[src/rtl/csr_stage_pkg.sv]
// Shared definitions for the Zicsr sequencer: funct3 encodings and FSM states.
package csr_stage_pkg;

  localparam logic [2:0] CSR_OP_RW  = 3'b001;
  localparam logic [2:0] CSR_OP_RS  = 3'b010;
  localparam logic [2:0] CSR_OP_RC  = 3'b011;
  localparam logic [2:0] CSR_OP_RWI = 3'b101;
  localparam logic [2:0] CSR_OP_RSI = 3'b110;
  localparam logic [2:0] CSR_OP_RCI = 3'b111;

  typedef enum logic [1:0] {
    IDLE = 2'd0,
    READ = 2'd1,
    CALC = 2'd2,
    RESP = 2'd3
  } state_t;

endpackage

[src/rtl/csr_stage_alu.sv]
// Combinational read-modify-write core: new CSR value, write decision and
// illegal-op detection from the latched op, the old value and the operand.
module csr_alu
  import csr_stage_pkg::*;
#(
  parameter int WORD_LEN = 32
) (
  input  logic [2:0]          op,
  input  logic [WORD_LEN-1:0] old_val,
  input  logic [WORD_LEN-1:0] operand,
  input  logic                suppress,
  output logic [WORD_LEN-1:0] new_val,
  output logic                do_write,
  output logic                illegal
);

  // Select the update rule; set/clear forms honour the suppress flag.
  always_comb begin
    new_val  = old_val;
    do_write = 1'b0;
    illegal  = 1'b0;
    case (op)
      CSR_OP_RW, CSR_OP_RWI: begin
        new_val  = operand;
        do_write = 1'b1;
      end
      CSR_OP_RS, CSR_OP_RSI: begin
        new_val  = old_val | operand;
        do_write = ~suppress;
      end
      CSR_OP_RC, CSR_OP_RCI: begin
        new_val  = old_val & ~operand;
        do_write = ~suppress;
      end
      default: illegal = 1'b1;
    endcase
  end

endmodule

[src/rtl/csr_stage.sv]
// Zicsr sequencer between execute and the CSR register file.
// Accept -> READ (address to file) -> CALC (write, capture result) -> RESP.
// Optional macro CSR_STAGE_RO_CHECK_EN: block writes to read-only CSRs
// (addr[11:10] == 2'b11) and flag them illegal.
module csr_stage
  import csr_stage_pkg::*;
#(
  parameter int WORD_LEN      = 32,
  parameter int REG_ADDR_SIZE = 12
) (
  input  logic                     clk,
  input  logic                     rst_n,
  input  logic                     req_valid,
  output logic                     req_ready,
  input  logic [2:0]               req_op,
  input  logic [REG_ADDR_SIZE-1:0] req_addr,
  input  logic [WORD_LEN-1:0]      req_rs1,
  input  logic [4:0]               req_uimm,
  input  logic                     req_rs1_is_x0,
  output logic                     resp_valid,
  output logic [WORD_LEN-1:0]      resp_rdata,
  output logic                     resp_illegal,
  output logic [REG_ADDR_SIZE-1:0] csr_addr,
  input  logic [WORD_LEN-1:0]      csr_rdata,
  output logic                     csr_wen,
  output logic [WORD_LEN-1:0]      csr_wdata
);

  state_t                   state, state_nxt;
  logic                     accept;
  logic [2:0]               op_p0;
  logic [REG_ADDR_SIZE-1:0] addr_p0;
  logic                     sup_p0;
  logic [WORD_LEN-1:0]      operand_p0;
  logic [WORD_LEN-1:0]      alu_new;
  logic                     alu_wr;
  logic                     alu_ill;
  logic                     ro_blk;
  logic                     wr_ok;
  logic                     bad;

  assign req_ready = (state == IDLE) || (state == RESP);
  assign accept    = req_valid && req_ready;
  assign csr_addr  = addr_p0;

  csr_alu #(.WORD_LEN(WORD_LEN)) u_alu (
    .op       (op_p0),
    .old_val  (csr_rdata),
    .operand  (operand_p0),
    .suppress (sup_p0),
    .new_val  (alu_new),
    .do_write (alu_wr),
    .illegal  (alu_ill)
  );

`ifdef CSR_STAGE_RO_CHECK_EN
  assign ro_blk = (addr_p0[REG_ADDR_SIZE-1 -: 2] == 2'b11) && alu_wr;
`else
  assign ro_blk = 1'b0;
`endif

  assign wr_ok = alu_wr && !ro_blk;
  assign bad   = alu_ill || ro_blk;

  // State register.
  always_ff @(posedge clk or negedge rst_n) begin
    if (!rst_n) state <= IDLE;
    else        state <= state_nxt;
  end

  // --- stage p0: latch request control fields on accept ---
  always_ff @(posedge clk or negedge rst_n) begin
    if (!rst_n) begin
      op_p0   <= 3'b000;
      addr_p0 <= '0;
      sup_p0  <= 1'b0;
    end else if (accept) begin
      op_p0   <= req_op;
      addr_p0 <= req_addr;
      sup_p0  <= req_op[2] ? (req_uimm == 5'd0) : req_rs1_is_x0;
    end
  end

  // Latch the operand (zero-extended zimm for immediate forms) on accept.
  always_ff @(posedge clk) begin
    if (accept)
      operand_p0 <= req_op[2] ? {{(WORD_LEN-5){1'b0}}, req_uimm} : req_rs1;
  end

  // --- response stage: capture old value / illegal flag at the end of CALC ---
  always_ff @(posedge clk or negedge rst_n) begin
    if (!rst_n) begin
      resp_rdata   <= '0;
      resp_illegal <= 1'b0;
    end else if (state == CALC) begin
      resp_rdata   <= bad ? '0 : csr_rdata;
      resp_illegal <= bad;
    end
  end

  // Next-state logic and state-decoded outputs.
  always_comb begin
    state_nxt  = state;
    csr_wen    = 1'b0;
    csr_wdata  = '0;
    resp_valid = 1'b0;
    case (state)
      IDLE: if (accept) state_nxt = READ;
      READ: state_nxt = CALC;
      CALC: begin
        csr_wen   = wr_ok;
        csr_wdata = alu_new;
        state_nxt = RESP;
      end
      RESP: begin
        resp_valid = 1'b1;
        state_nxt  = accept ? READ : IDLE;
      end
      default: state_nxt = IDLE;
    endcase
  end

endmodule

[config.mk]
export PLATFORM = asap7
export DESIGN_NAME = csr_stage
export DESIGN_NICKNAME = d
export VERILOG_FILES = /design/src/rtl/csr_stage_pkg.sv /design/src/rtl/csr_stage_alu.sv /design/src/rtl/csr_stage.sv
export SDC_FILE = /design/constraint.sdc
export NUM_CORES = 1
export LEC_CHECK = 0
export BUFFER_PORTS_ARGS = -buffer_cell BUFx3_ASAP7_75t_R
export CORE_ASPECT_RATIO = 2
export CORE_MARGIN = 1
export CORE_UTILIZATION = 40
export CORNER = TC
export CTS_CLUSTER_DIAMETER = 50
export DETAILED_ROUTE_END_ITERATION = 12
export PLACE_DENSITY = 0.72
export SLEW_MARGIN = 20
export SYNTH_ARGS = -nofsm -noshare
export SYNTH_HDL_FRONTEND = slang
export SYNTH_SLANG_ARGS = --single-unit
export TNS_END_PERCENT = 1
[constraint.sdc]
# times in ps, capacitances in fF
create_clock -name clk -period 240 [get_ports clk]
set_input_delay 48 -clock clk [delete_from_list [all_inputs] [get_ports clk]]
set_output_delay 48 -clock clk [all_outputs]
set_load 5 [all_outputs]
# Word-level counts from Yosys, hierarchy flattened
# Cells that the tools add are included.
[totals]
regBits = 83
in_bits = 88
out_inout_bits = 80
elab_cells = 43
[classes]
n_eq_ne = 10
mux = 12
bitwise_logic = 4
n_reduce_logical = 9
[op_table]
columns = ["op", "count"]
rows = [
  ["case mux 32 bit (3 select lines)", 1],
  ["2-to-1 mux 32 bit", 2],
  ["AND 32 bit", 1],
  ["inverter 32 bit", 1],
  ["OR 32 bit", 1],
  ["== test 3 bit (second input constant)", 3],
  ["case mux 2 bit (4 select lines)", 1],
  ["== test 3 x 2 -> 1 bit (second input constant)", 2],
  ["OR reduction 2 bit", 3],
  ["OR reduction 6 bit", 1],
  ["zero test 5 bit", 1],
  ["2-to-1 mux 1 bit", 5],
  ["2-to-1 mux 5 bit", 1],
  ["== test 2 bit (second input constant)", 2],
  ["OR reduction 4 bit", 1],
  ["== test 3 x 1 -> 1 bit (second input constant)", 1],
  ["== test 2 x 1 -> 1 bit (second input constant)", 1],
  ["zero test 2 bit", 1],
  ["2-to-1 mux 2 bit", 1],
  ["!= test 2 bit (second input constant)", 1],
  ["case mux 1 bit (2 select lines)", 1],
  ["logical AND 1 bit", 1],
  ["logical OR 1 bit", 1],
  ["inverter 1 bit", 1],
]

# Depth between registers and ports, before layout
# Gate-level depths: netlist of run 1.
[depth]
ltp_word = 5
mapped_depth = 5
depth_no_buf = 4

# Hierarchy
# Synthesis of run 1 repeated with hierarchy kept, for this count alone.
[unflattened]
hier_cells = 631
area_unflattened_um2 = 74.766
[by_module_without_submodules]
columns = ["mod", "n_inst", "cells_per_inst", "area_per_inst_um2", "seq_area_each_um2"]
rows = [
  ["csr_stage", 1, 452, 57.664, 28.664],
  ["csr_alu", 1, 179, 17.102, 0.000],
]

# Least setup slack after synthesis of run 1
# No wires, ideal clock.
[synth_path]
kind = "reg-to-output"
from = "register op_p0[0]"
to = "output port csr_wdata[2]"
arrival_ps = 221.6
required_ps = 192.0
setup_slack_ps = -29.6
path_stages_with_launch = 6
n_path_buf = 1
path_cell_list = "DFFASRHQNx1 -> INVx1 -> NAND2x1 -> BUFx2 -> OAI22x1 -> OA21x2"
[synth_between]
elab_chain_cells = 4
word_cells_on_any_way = 11
cone_classes = "6 x eq/ne; 2 x mux; 3 x reduce/logical"
[synth_rtl]
columns = ["element", "line", "text"]
rows = [
  ["start, declared", "csr_stage.sv:31", "logic [2:0] op_p0;"],
  ["start signal, assigned", "csr_stage.sv:78", "op_p0 <= req_op;"],
  ["== test 3 x 2 -> 1 bit, or another cell as far along", "csr_stage_alu.sv:22", "case (op)"],
  ["OR reduction 2 bit (on tied branches)", "--", ""],
  ["case mux 32 bit (3 select lines) (*)", "csr_stage_alu.sv:22", ""],
  ["2-to-1 mux 32 bit (*)", "csr_stage.sv:107", "case (state)"],
  ["end, declared", "csr_stage.sv:26", "output logic [WORD_LEN-1:0] csr_wdata"],
]
# Every way passes the cells marked *; elsewhere a longest branch is shown, timed or not.

# Worst setup path in the final report of run 1
[layout_path]
from = "register op_p0[0]"
to = "output port csr_wdata[21]"
# The elaborated chain is that of the path after synthesis.

==> out/qor.txt, run 1 <==
static leakage: 78.7 nW
adder-cell share of the synthesized area: 0.00213
Clock Sink Count: 82
CP endpoint kind: output pin
maxcap violations: 0
CTS max path bufs: 2
Register Area: 28.3 µm²
DRT M2 WL: 526 µm
CP Launch Type: flop
most numerous cell in the Yosys netlist: INVx1
CTS tree: done
R2R Path End: resp_rdata[8]
area leader, netlist: DFFASRHQNx1
total chip power: 2.84 mW
DRC Markers: 0
initial drt markers: 74
hold endpoint: resp_rdata[6]
period utilization: 1.41
crit path DAT: 290 ps
failing checks: setup timing
Seq cells post-synth: 82
sw frac: 0.421
total CTS buffers: 9
Fillers: 777
Gate power share: 0.646
synthesis-to-layout area growth: 48.8%
die height: 19.6 µm
DR vias: 5391
ANT cells: 0
simple logic cell fraction of the synthesized area: 0.141
RSZ-0062 raised after global routing: yes
Post-Route WL: 1790 µm
row count: 64
via/cell ratio: 6.23
num ports: 168
WP data required: 192 ps
status: complete, but fails checks
post-layout min period: 338 ps
Hold Path Depth: 2
final setup violation count: 67
most frequent cells after synthesis: 82 x INVx1, 69 x AO21x1, 52 x AO22x1
Worst R2R Start: op_p0[0]
DRT Pass-1 Iters: 4
xor and xnor area share after synthesis: 0.00520
M4 WL: 144 µm
PnR worst setup slack: -97.9 ps
Multi-input gate area: 28.8 µm²
f_max: 2960 MHz
share of layout cells above drive strength 1: 0.440
sw power: 1.20 mW
DP Worst Slack: -26.8 ps
GRT overflow: 0
WL M3: 960 µm
cell area after synthesis: 61.7 µm²
Max Slew Vio Count: 0
dpl hpwl: 1320 µm
initial core utilization: 0.408
clk root buf: BUFx4
RD Place Congestion: 0.560
largest family of logic cells by synthesized area: compound AO/OA/AOI/OAI gates
Flop pwr share: 0.266
Worst Tran Pin Value: 82.2 ps
Yosys warning total: 1
Routed Antenna Nets: 0
global-route wire length before repair: 2680 µm
vias in the first global route: 5345
WL per Instance: 2.06 µm
WS Path Type: reg -> out
Core Util, Final: 0.608
r2r worst-path depth: 6
port bufs: 167
pwr/cell area: 30900 nW/µm²
Die Wd: 10.8 µm
Fin. Hold Viols: 0
Worst-Skew Late Latency: 66 ps
Hold WC Path Type: in -> reg
maximum vdd drop: 0.00847 V
Synth area leaders: DFFASRHQNx1 31%, DFFHQNx1 15%, AO22x1 11%, AO21x1 9.8%, AND3x1 5.8%
largest net degree at the start of global routing: 37
CTS clk-pin slew, worst paths: 26 ps
Netlist cell types: 25
Compound-Gate Fraction of Synth Area: 0.291
final net count: 820
Hold Startpoint: csr_rdata[6]
sequential fraction of the synthesis area: 0.458
core box area: 151 µm²
Post-Synthesis Cells: 464
skew final: 4.93 ps
final cell count without fillers: 865
r2r setup slk: -8 ps
asr flop ratio synth: 0.610
Yosys top cell area share: 0.307
Rel. slew slack: 0.743
internal power: 1.65 mW
Synth Flop Type: DFFASRHQNx1
dpl cells: 802
Avg Cell Area, Syn: 0.133 µm²
H-tree depth: 3
gr usage total: 0.103
Crit Path Max Fanout: 5
clock share of power: 0.088
setup_tns: -3400 ps
Die Area: 211 µm²
## layer usage
| metal | vias to the layer above | track usage | share of wire |
|---|---|---|---|
| M1 | 2041 | - | - |
| M3 | 355 | 0.225 | 0.54 |
| M5 | 0 | 0.0638 | 0.086 |
| M7 | - | 0 | 0 |
| M6 | 0 | 0 | 0 |
| M4 | 117 | 0.0287 | 0.081 |
| M2 | 2878 | 0.183 | 0.29 |
## what timing repair did
action / 4_1_cts / 5_1_grt
hold buffers: 25 / 9
setup buffers: 5 / 4
pin swaps: 30 / 12
hold endpoints to repair: 46 / 19
gates cloned: 3 / 2
endpoints found under the setup margin: 57 / 85
gates resized for setup: 51 / 25
## power groups by stage
stage	combinational (mW)	sequential [mW]	clock, mW
CTS	1.77	0.757	0.252
floorplan	1.21	0.755	0
global route	1.90	0.766	0.263
finish	1.83	0.756	0.251
detailed placement	1.66	0.769	0
global placement	1.64	0.766	0
## layout by cell type (no fill, tap or decap), drive strengths merged
master	Yosys	final
BUF	34	255
INV	82	83
AO21	69	69
AO22	52	52
DFFASRHQN	50	50
TIEHI	1	50
AND3	41	41
DFFHQN	32	32
AND2	30	30
OA21	20	20
NAND2	20	20
OAI22	12	12
AOI21	6	6
NOR2	5	5
OA211	4	4
XOR2	1	3
XNOR2	1	1
OR2	1	1
MAJ	1	1
OR5	1	1
AOI22	1	1
## how the worst max path moves through the flow
stage / startpoint / to / slack [ps] / cells after the start
finish: op_p0[0] / csr_wdata[21] / -98 / 5
global route: op_p0[1] / csr_wdata[28] / -107 / 5
CTS: op_p0[0] / csr_wdata[24] / -98 / 5
detailed placement: op_p0[1] / csr_wdata[3] / -27 / 6
global placement: op_p0[1] / csr_wdata[31] / -23 / 4
floorplan: op_p0[0] / csr_wdata[3] / -8 / 5
## sequential cells by signal (all words and copies together) (netlist names)
signal,cells
resp_illegal,1
op_p0,2
state,2
operand_p0,32
sup_p0,1
csr_addr,12
resp_rdata,32
## stage by stage
stage	hold WS, ps	area (µm²)
2_1_floorplan	26.8	65.3
3_3_place_gp	57.2	84.0
3_5_place_dp	57.7	84.0
4_1_cts	0.223	90.0
5_1_grt	0.0444	91.9
6_report	4.22	91.9
## final cells by class
class / instances / area share
Tie cell: 50 / 0.0238
Multi-Input combinational cell: 267 / 0.314
Timing Repair Buffer: 240 / 0.256
Sequential cell: 82 / 0.308
Tap cell: 128 / 0.0406
Clock buffer: 15 / 0.0171
Clock inverter: 1 / 0.000794
Inverter: 82 / 0.0397
## worst max-delay path: stages (launching register included)
cell,delay [ps]
DFFASRHQNx1,84
BUFx3,35
XOR2x1,34
AO22x2,33
AND2x4,19
BUFx6f,18
## logic make-up after synthesis
kind of cell / count (synthesis)
buf+inv: 116
xor+xnor: 2
flops: 82
simple gates: 98
fa+ha+maj: 1
compound gates: 164
other cells: 1
(Power assumes the default switching activity.)
==> run 2: changes to the inputs <==
--- a/config.mk
+++ b/config.mk
@@ -12,7 +12,7 @@
 export CORNER = TC
 export CTS_CLUSTER_DIAMETER = 50
 export DETAILED_ROUTE_END_ITERATION = 12
-export PLACE_DENSITY = 0.72
+export PLACE_DENSITY = 0.7
 export SLEW_MARGIN = 20
 export SYNTH_ARGS = -nofsm -noshare
 export SYNTH_HDL_FRONTEND = slang
==> constraint.sdc (replaced) <==
# times in ps, capacitances in fF
create_clock -name clk -period 380 [get_ports clk]
set_input_delay 76 -clock clk [delete_from_list [all_inputs] [get_ports clk]]
set_output_delay 76 -clock clk [all_outputs]
set_load 5 [all_outputs]
==> out/qor.txt, run 2 (synthesis results as in run 1) <==
status: finished, final reports clean
gr usage total: 0.0962 (-0.00701)
maxcap violations: 0 (unchanged)
dpl hpwl: 1220 µm (-7.5%)
global-route wire length before repair: 2510 µm (-6.2%)
Worst Tran Pin Value: 156 ps (+73.8 ps)
H-tree depth: 3 (unchanged)
Hold WC Path Type: in -> reg
static leakage: 63.7 nW (-19%)
r2r setup slk: 70 ps (+78 ps)
f_max: 2720 MHz
Hold Startpoint: csr_rdata[21]
R2R Path End: csr_addr[8]
share of layout cells above drive strength 1: 0.379 (-0.0606)
Die Area: 211 µm² (unchanged)
num ports: 168 (unchanged)
GRT overflow: 0 (unchanged)
port bufs: 167 (unchanged)
DR vias: 5006 (-7.1%)
vias in the first global route: 4999 (-6.5%)
post-layout min period: 367 ps
CP endpoint kind: output pin
r2r worst-path depth: 4 (-2)
setup_tns: 0 ps (+3400 ps)
largest net degree at the start of global routing: 51 (+38%)
period utilization: 0.967
RD Place Congestion: 0.557 (-0.59%)
cell mode on critical path: BUFx3
row count: 64 (unchanged)
CTS Hold Bufs: 0 (-100%)
final setup violation count: 0 (-100%)
Crit Path Max Fanout: 10 (+5)
commonest non-fill, non-tap cell in the layout: BUFx3
pwr/cell area: 19200 nW/µm² (-38%)
Largest stage delay, worst path: 74 ps (-10 ps)
CP Launch Type: flop
initial core utilization: 0.408 (unchanged)
total chip power: 1.59 mW (-44%)
via/cell ratio: 6.21 (-0.34%)
WP data required: 304 ps (+112 ps)
WL per Instance: 2.03 µm (-1.6%)
initial drt markers: 103 (+39%)
crit path DAT: 291 ps (+2 ps)
Fin. Hold Viols: 0 (unchanged)
Rel. slew slack: 0.512 (-0.231)
core box area: 151 µm² (unchanged)
total CTS buffers: 9 (unchanged)
Routed Antenna Nets: 0 (unchanged)
CTS tree: done
Worst R2R Start: state[0]
CTS clk-pin slew, worst paths: 25 ps (about the same)
Die Wd: 10.8 µm (unchanged)
final net count: 761 (-7.2%)
RSZ-0062 raised after global routing: no
synthesis-to-layout area growth: 34.2%
CTS max path bufs: 2 (unchanged)
DRC Markers: 0 (unchanged)
most frequent cells in the layout: 179 x BUFx3, 82 x INVx1, 69 x AO21x1
Clock Sink Count: 82 (unchanged)
die height: 19.6 µm (unchanged)
Worst-Skew Late Latency: 64 ps (about the same)
clk root buf: BUFx4
Post-Route WL: 1640 µm (-8.3%)
Max Slew Vio Count: 0 (unchanged)
ANT cells: 0 (unchanged)
DRT Pass-1 Iters: 4 (unchanged)
CP Cell Sequence: BUFx3 -> XOR2x2 -> AO22x1 -> AND2x2 -> BUFx3
Hold Path Depth: 2 (unchanged)
hold endpoint: resp_rdata[21]
maximum vdd drop: 0.00464 V (-45%)
skew final: 4.76 ps (-0.168 ps)
WS Path Type: reg -> out
Crit-path slowest cell: DFFASRHQNx1
## run 2: cell count changes in the layout (fill, tap and decap cells not counted), sizes merged
cell	before	now
XOR2	3	2
BUF	255	197
## run 2: power breakdown
| group | leakage (nW) | switching [mW] | internal (mW) |
|---|---|---|---|
| Combinational | 46.2 | 0.547 | 0.414 |
| Clock | 1.99 | 0.0839 | 0.0739 |
| Sequential | 15.5 | 0.0612 | 0.412 |
| Total | 63.7 | 0.692 | 0.900 |
## run 2: how the worst max path moves through the flow
stage	startpoint	end	slack [ps]	depth (start not counted)
floorplan	op_p0[0]	csr_wdata[2]	82	5
global placement	op_p0[1]	csr_wdata[31]	52	6
detailed placement	op_p0[1]	csr_wdata[16]	46	6
CTS	op_p0[1]	csr_wdata[16]	5	5
global route	op_p0[0]	csr_wdata[3]	0.2	6
finish	op_p0[0]	csr_wdata[16]	13	5
## run 2: routing by layer
| metal | vias up | track usage | wire length [µm] |
|---|---|---|---|
| M7 | - | 0 | 0 |
| M3 | 297 | 0.205 | 858 |
| M4 | 108 | 0.0271 | 125 |
| M5 | 0 | 0.0537 | 137 |
| M6 | 0 | 0 | 0 |
| M2 | 2677 | 0.181 | 516 |
| M1 | 1924 | - | - |
## run 2: cell type report
type                            count  area, µm²
Clock buffer                       15       1.60
Clock inverter                      1     0.0729
Fill cell                         867       68.3
Inverter                           82       3.59
Multi-Input combinational cell    266       27.4
Sequential cell                    82       28.3
Tap cell                          128       3.73
Tie cell                           50       2.19
Timing Repair Buffer              182       16.0
## run 2: repair_timing
action | 4_1_cts | 5_1_grt
resized for setup | 1 | 3
endpoints found under the setup margin | 31 | 26
setup buffers | 2 | 2
cloned | 0 | 1
pin swaps | 0 | 1
## run 2: worst max-delay path, delay by kind of cell (launching register included)
kind | cells | cell delay [ps]
compound gates | 1 | 32
xor+xnor | 1 | 46
buf+inv | 2 | 51
flops | 1 | 74
simple gates | 1 | 20
## run 2: per-stage QoR
stage           util  worst slack, ps  cells  hold WS (ps)  cell area [µm²]
2_1_floorplan      -             82.4    513          54.7             63.9
3_3_place_gp   0.533             51.8    785          57.0             80.6
3_5_place_dp   0.533             45.6    785          57.0             80.6
4_1_cts        0.546             4.75    803          24.6             82.5
5_1_grt        0.548            0.204    806          23.2             82.9
6_report       0.548             12.6    806          26.9             82.9
==> run 3: changes to the inputs <==
--- a/config.mk
+++ b/config.mk
@@ -13,6 +13,7 @@
 export CTS_CLUSTER_DIAMETER = 50
 export DETAILED_ROUTE_END_ITERATION = 12
 export PLACE_DENSITY = 0.7
+export SETUP_SLACK_MARGIN = 20.0
 export SLEW_MARGIN = 20
 export SYNTH_ARGS = -nofsm -noshare
 export SYNTH_HDL_FRONTEND = slang
==> out/qor.txt, run 3 (synthesis results as in run 1) <==
CTS tree: done
final net count: 763 (+0.26%)
Hold WC Path Type: in -> reg
vias in the first global route: 5024 (+0.50%)
Routed Antenna Nets: 0 (unchanged)
synthesis-to-layout area growth: 35.2%
initial drt markers: 100 (-2.9%)
ANT cells: 0 (unchanged)
Die Wd: 10.8 µm (unchanged)
row count: 64 (unchanged)
Register Area: 28.3 µm² (unchanged)
r2r worst-path depth: 4 (unchanged)
f_max: 2710 MHz (-0.25%)
H-tree depth: 3 (unchanged)
crit path DAT: 292 ps (about the same)
clk root buf: BUFx4
Hold Path Depth: 2 (unchanged)
final setup violation count: 0 (unchanged)
CP endpoint kind: output pin
WL per Instance: 2.06 µm (+1.4%)
total chip power: 1.61 mW (+1.2%)
num ports: 168 (unchanged)
DRC Markers: 0 (unchanged)
static leakage: 64.3 nW (+1.0%)
share of layout cells above drive strength 1: 0.379 (about the same)
commonest non-fill, non-tap cell in the layout: BUFx3
RD Place Congestion: 0.557 (unchanged)
Rel. slew slack: 0.507 (-0.00535)
most frequent cells in the layout: 173 x BUFx3, 81 x INVx1, 69 x AO21x1
Worst-Skew Late Latency: 64 ps (about the same)
Worst Tran Pin Value: 158 ps (+1.71 ps)
GRT overflow: 0 (unchanged)
PnR worst setup slack: 11.7 ps (-0.933 ps)
Clock Sink Count: 82 (unchanged)
DR vias: 4999 (-0.14%)
Die Area: 211 µm² (unchanged)
die height: 19.6 µm (unchanged)
setup_tns: 0 ps (unchanged)
CTS Hold Bufs: 0 (unchanged)
CTS clk-pin slew, worst paths: 26 ps (about the same)
Hold Startpoint: csr_rdata[21]
Largest stage delay, worst path: 82 ps (+8 ps)
Design Area, Final: 83.4 µm² (+0.69%)
initial core utilization: 0.408 (unchanged)
RSZ-0062 raised after global routing: yes
DP Worst Slack: 45.6 ps (unchanged)
Max Slew Vio Count: 0 (unchanged)
status: finished, final reports clean
hold_ws: 26.9 ps (+0.0200 ps)
global-route wire length before repair: 2550 µm (+1.6%)
WS Path Type: reg -> out
dpl cell area: 80.6 µm² (unchanged)
WP data required: 304 ps (about the same)
period utilization: 0.969 (+0.00245)
Post-Route WL: 1660 µm (+1.7%)
maximum vdd drop: 0.00431 V (-7.0%)
R2R Path End: csr_addr[8]
Multi-input gate area: 27.7 µm² (+1.3%)
pwr/cell area: 19300 nW/µm² (+0.46%)
core box area: 151 µm² (unchanged)
DRT Pass-1 Iters: 4 (unchanged)
gr usage total: 0.0981 (+0.00189)
hold endpoint: resp_rdata[21]
Fillers: 867 (unchanged)
Worst R2R Start: state[0]
maxcap violations: 0 (unchanged)
skew final: 4.77 ps (+0.00593 ps)
r2r setup slk: 70 ps (about the same)
CP Cell Sequence: BUFx3 -> XOR2x2 -> AO22x1 -> AND2x2 -> BUFx4f
port bufs: 167 (unchanged)
Fin. Hold Viols: 0 (unchanged)
via/cell ratio: 6.19 (-0.39%)
CTS max path bufs: 2 (unchanged)
CP Launch Type: flop
dpl hpwl: 1220 µm (unchanged)
post-layout min period: 368 ps (+0.933 ps)
total CTS buffers: 9 (unchanged)
Crit-path slowest cell: DFFASRHQNx1
Crit Path Max Fanout: 5 (-5)
largest net degree at the start of global routing: 51 (unchanged)
run 3: final cells by class:
type,instances,area share
flip-flops and latches,82,0.339
multi-input cells,268,0.332
repair buffers,182,0.195
well taps,128,0.0447
inverters,82,0.0432
tie cells,50,0.0262
clock buffers,15,0.0192
clock inverters,1,0.000874
run 3: power by group:
group / internal (mW) / switching (mW) / total, mW
clock: 0.0739 / 0.0844 / 0.158
combinational: 0.423 / 0.556 / 0.978
sequential: 0.412 / 0.0621 / 0.474
run 3: how the worst max path moves through the flow:
| stage | to | startpoint | depth (start not counted) |
|---|---|---|---|
| 2_1_floorplan | csr_wdata[2] | op_p0[0] | 5 |
| 3_3_place_gp | csr_wdata[31] | op_p0[1] | 6 |
| 3_5_place_dp | csr_wdata[16] | op_p0[1] | 6 |
| 4_1_cts | csr_wdata[16] | op_p0[0] | 5 |
| 5_1_grt | csr_wdata[14] | op_p0[0] | 5 |
| 6_report | csr_wdata[16] | op_p0[0] | 5 |
run 3: worst max-delay path: cells and delay by family, from the launching register on:
kind / cells / cell delay (ps)
xor gates and xnor gates: 1 / 42
buffers and inverters: 2 / 54
DFF: 1 / 82
and+or+nand+nor: 1 / 21
AOI/OAI and AO/OA: 1 / 27
run 3: what timing repair did:
item,in CTS,in global routing
pin swaps,3,4
setup buffers,4,0
gates cloned,2,1
gates resized for setup,5,8
setup endpoints to repair,33,33
run 3: routing by layer:
metal  wire (µm)  vias to the layer above  GRT usage
M2           513                     2657      0.182
M1             -                     1926          -
M5           138                        0     0.0537
M7             0                        -          0
M4           129                      111     0.0271
M3           882                      305      0.212
M6             0                        0          0
run 3: stage by stage:
stage,instances,util
5_1_grt,808,0.552
3_3_place_gp,785,0.533
4_1_cts,807,0.550
6_report,808,0.552
3_5_place_dp,785,0.533
2_1_floorplan,513,-
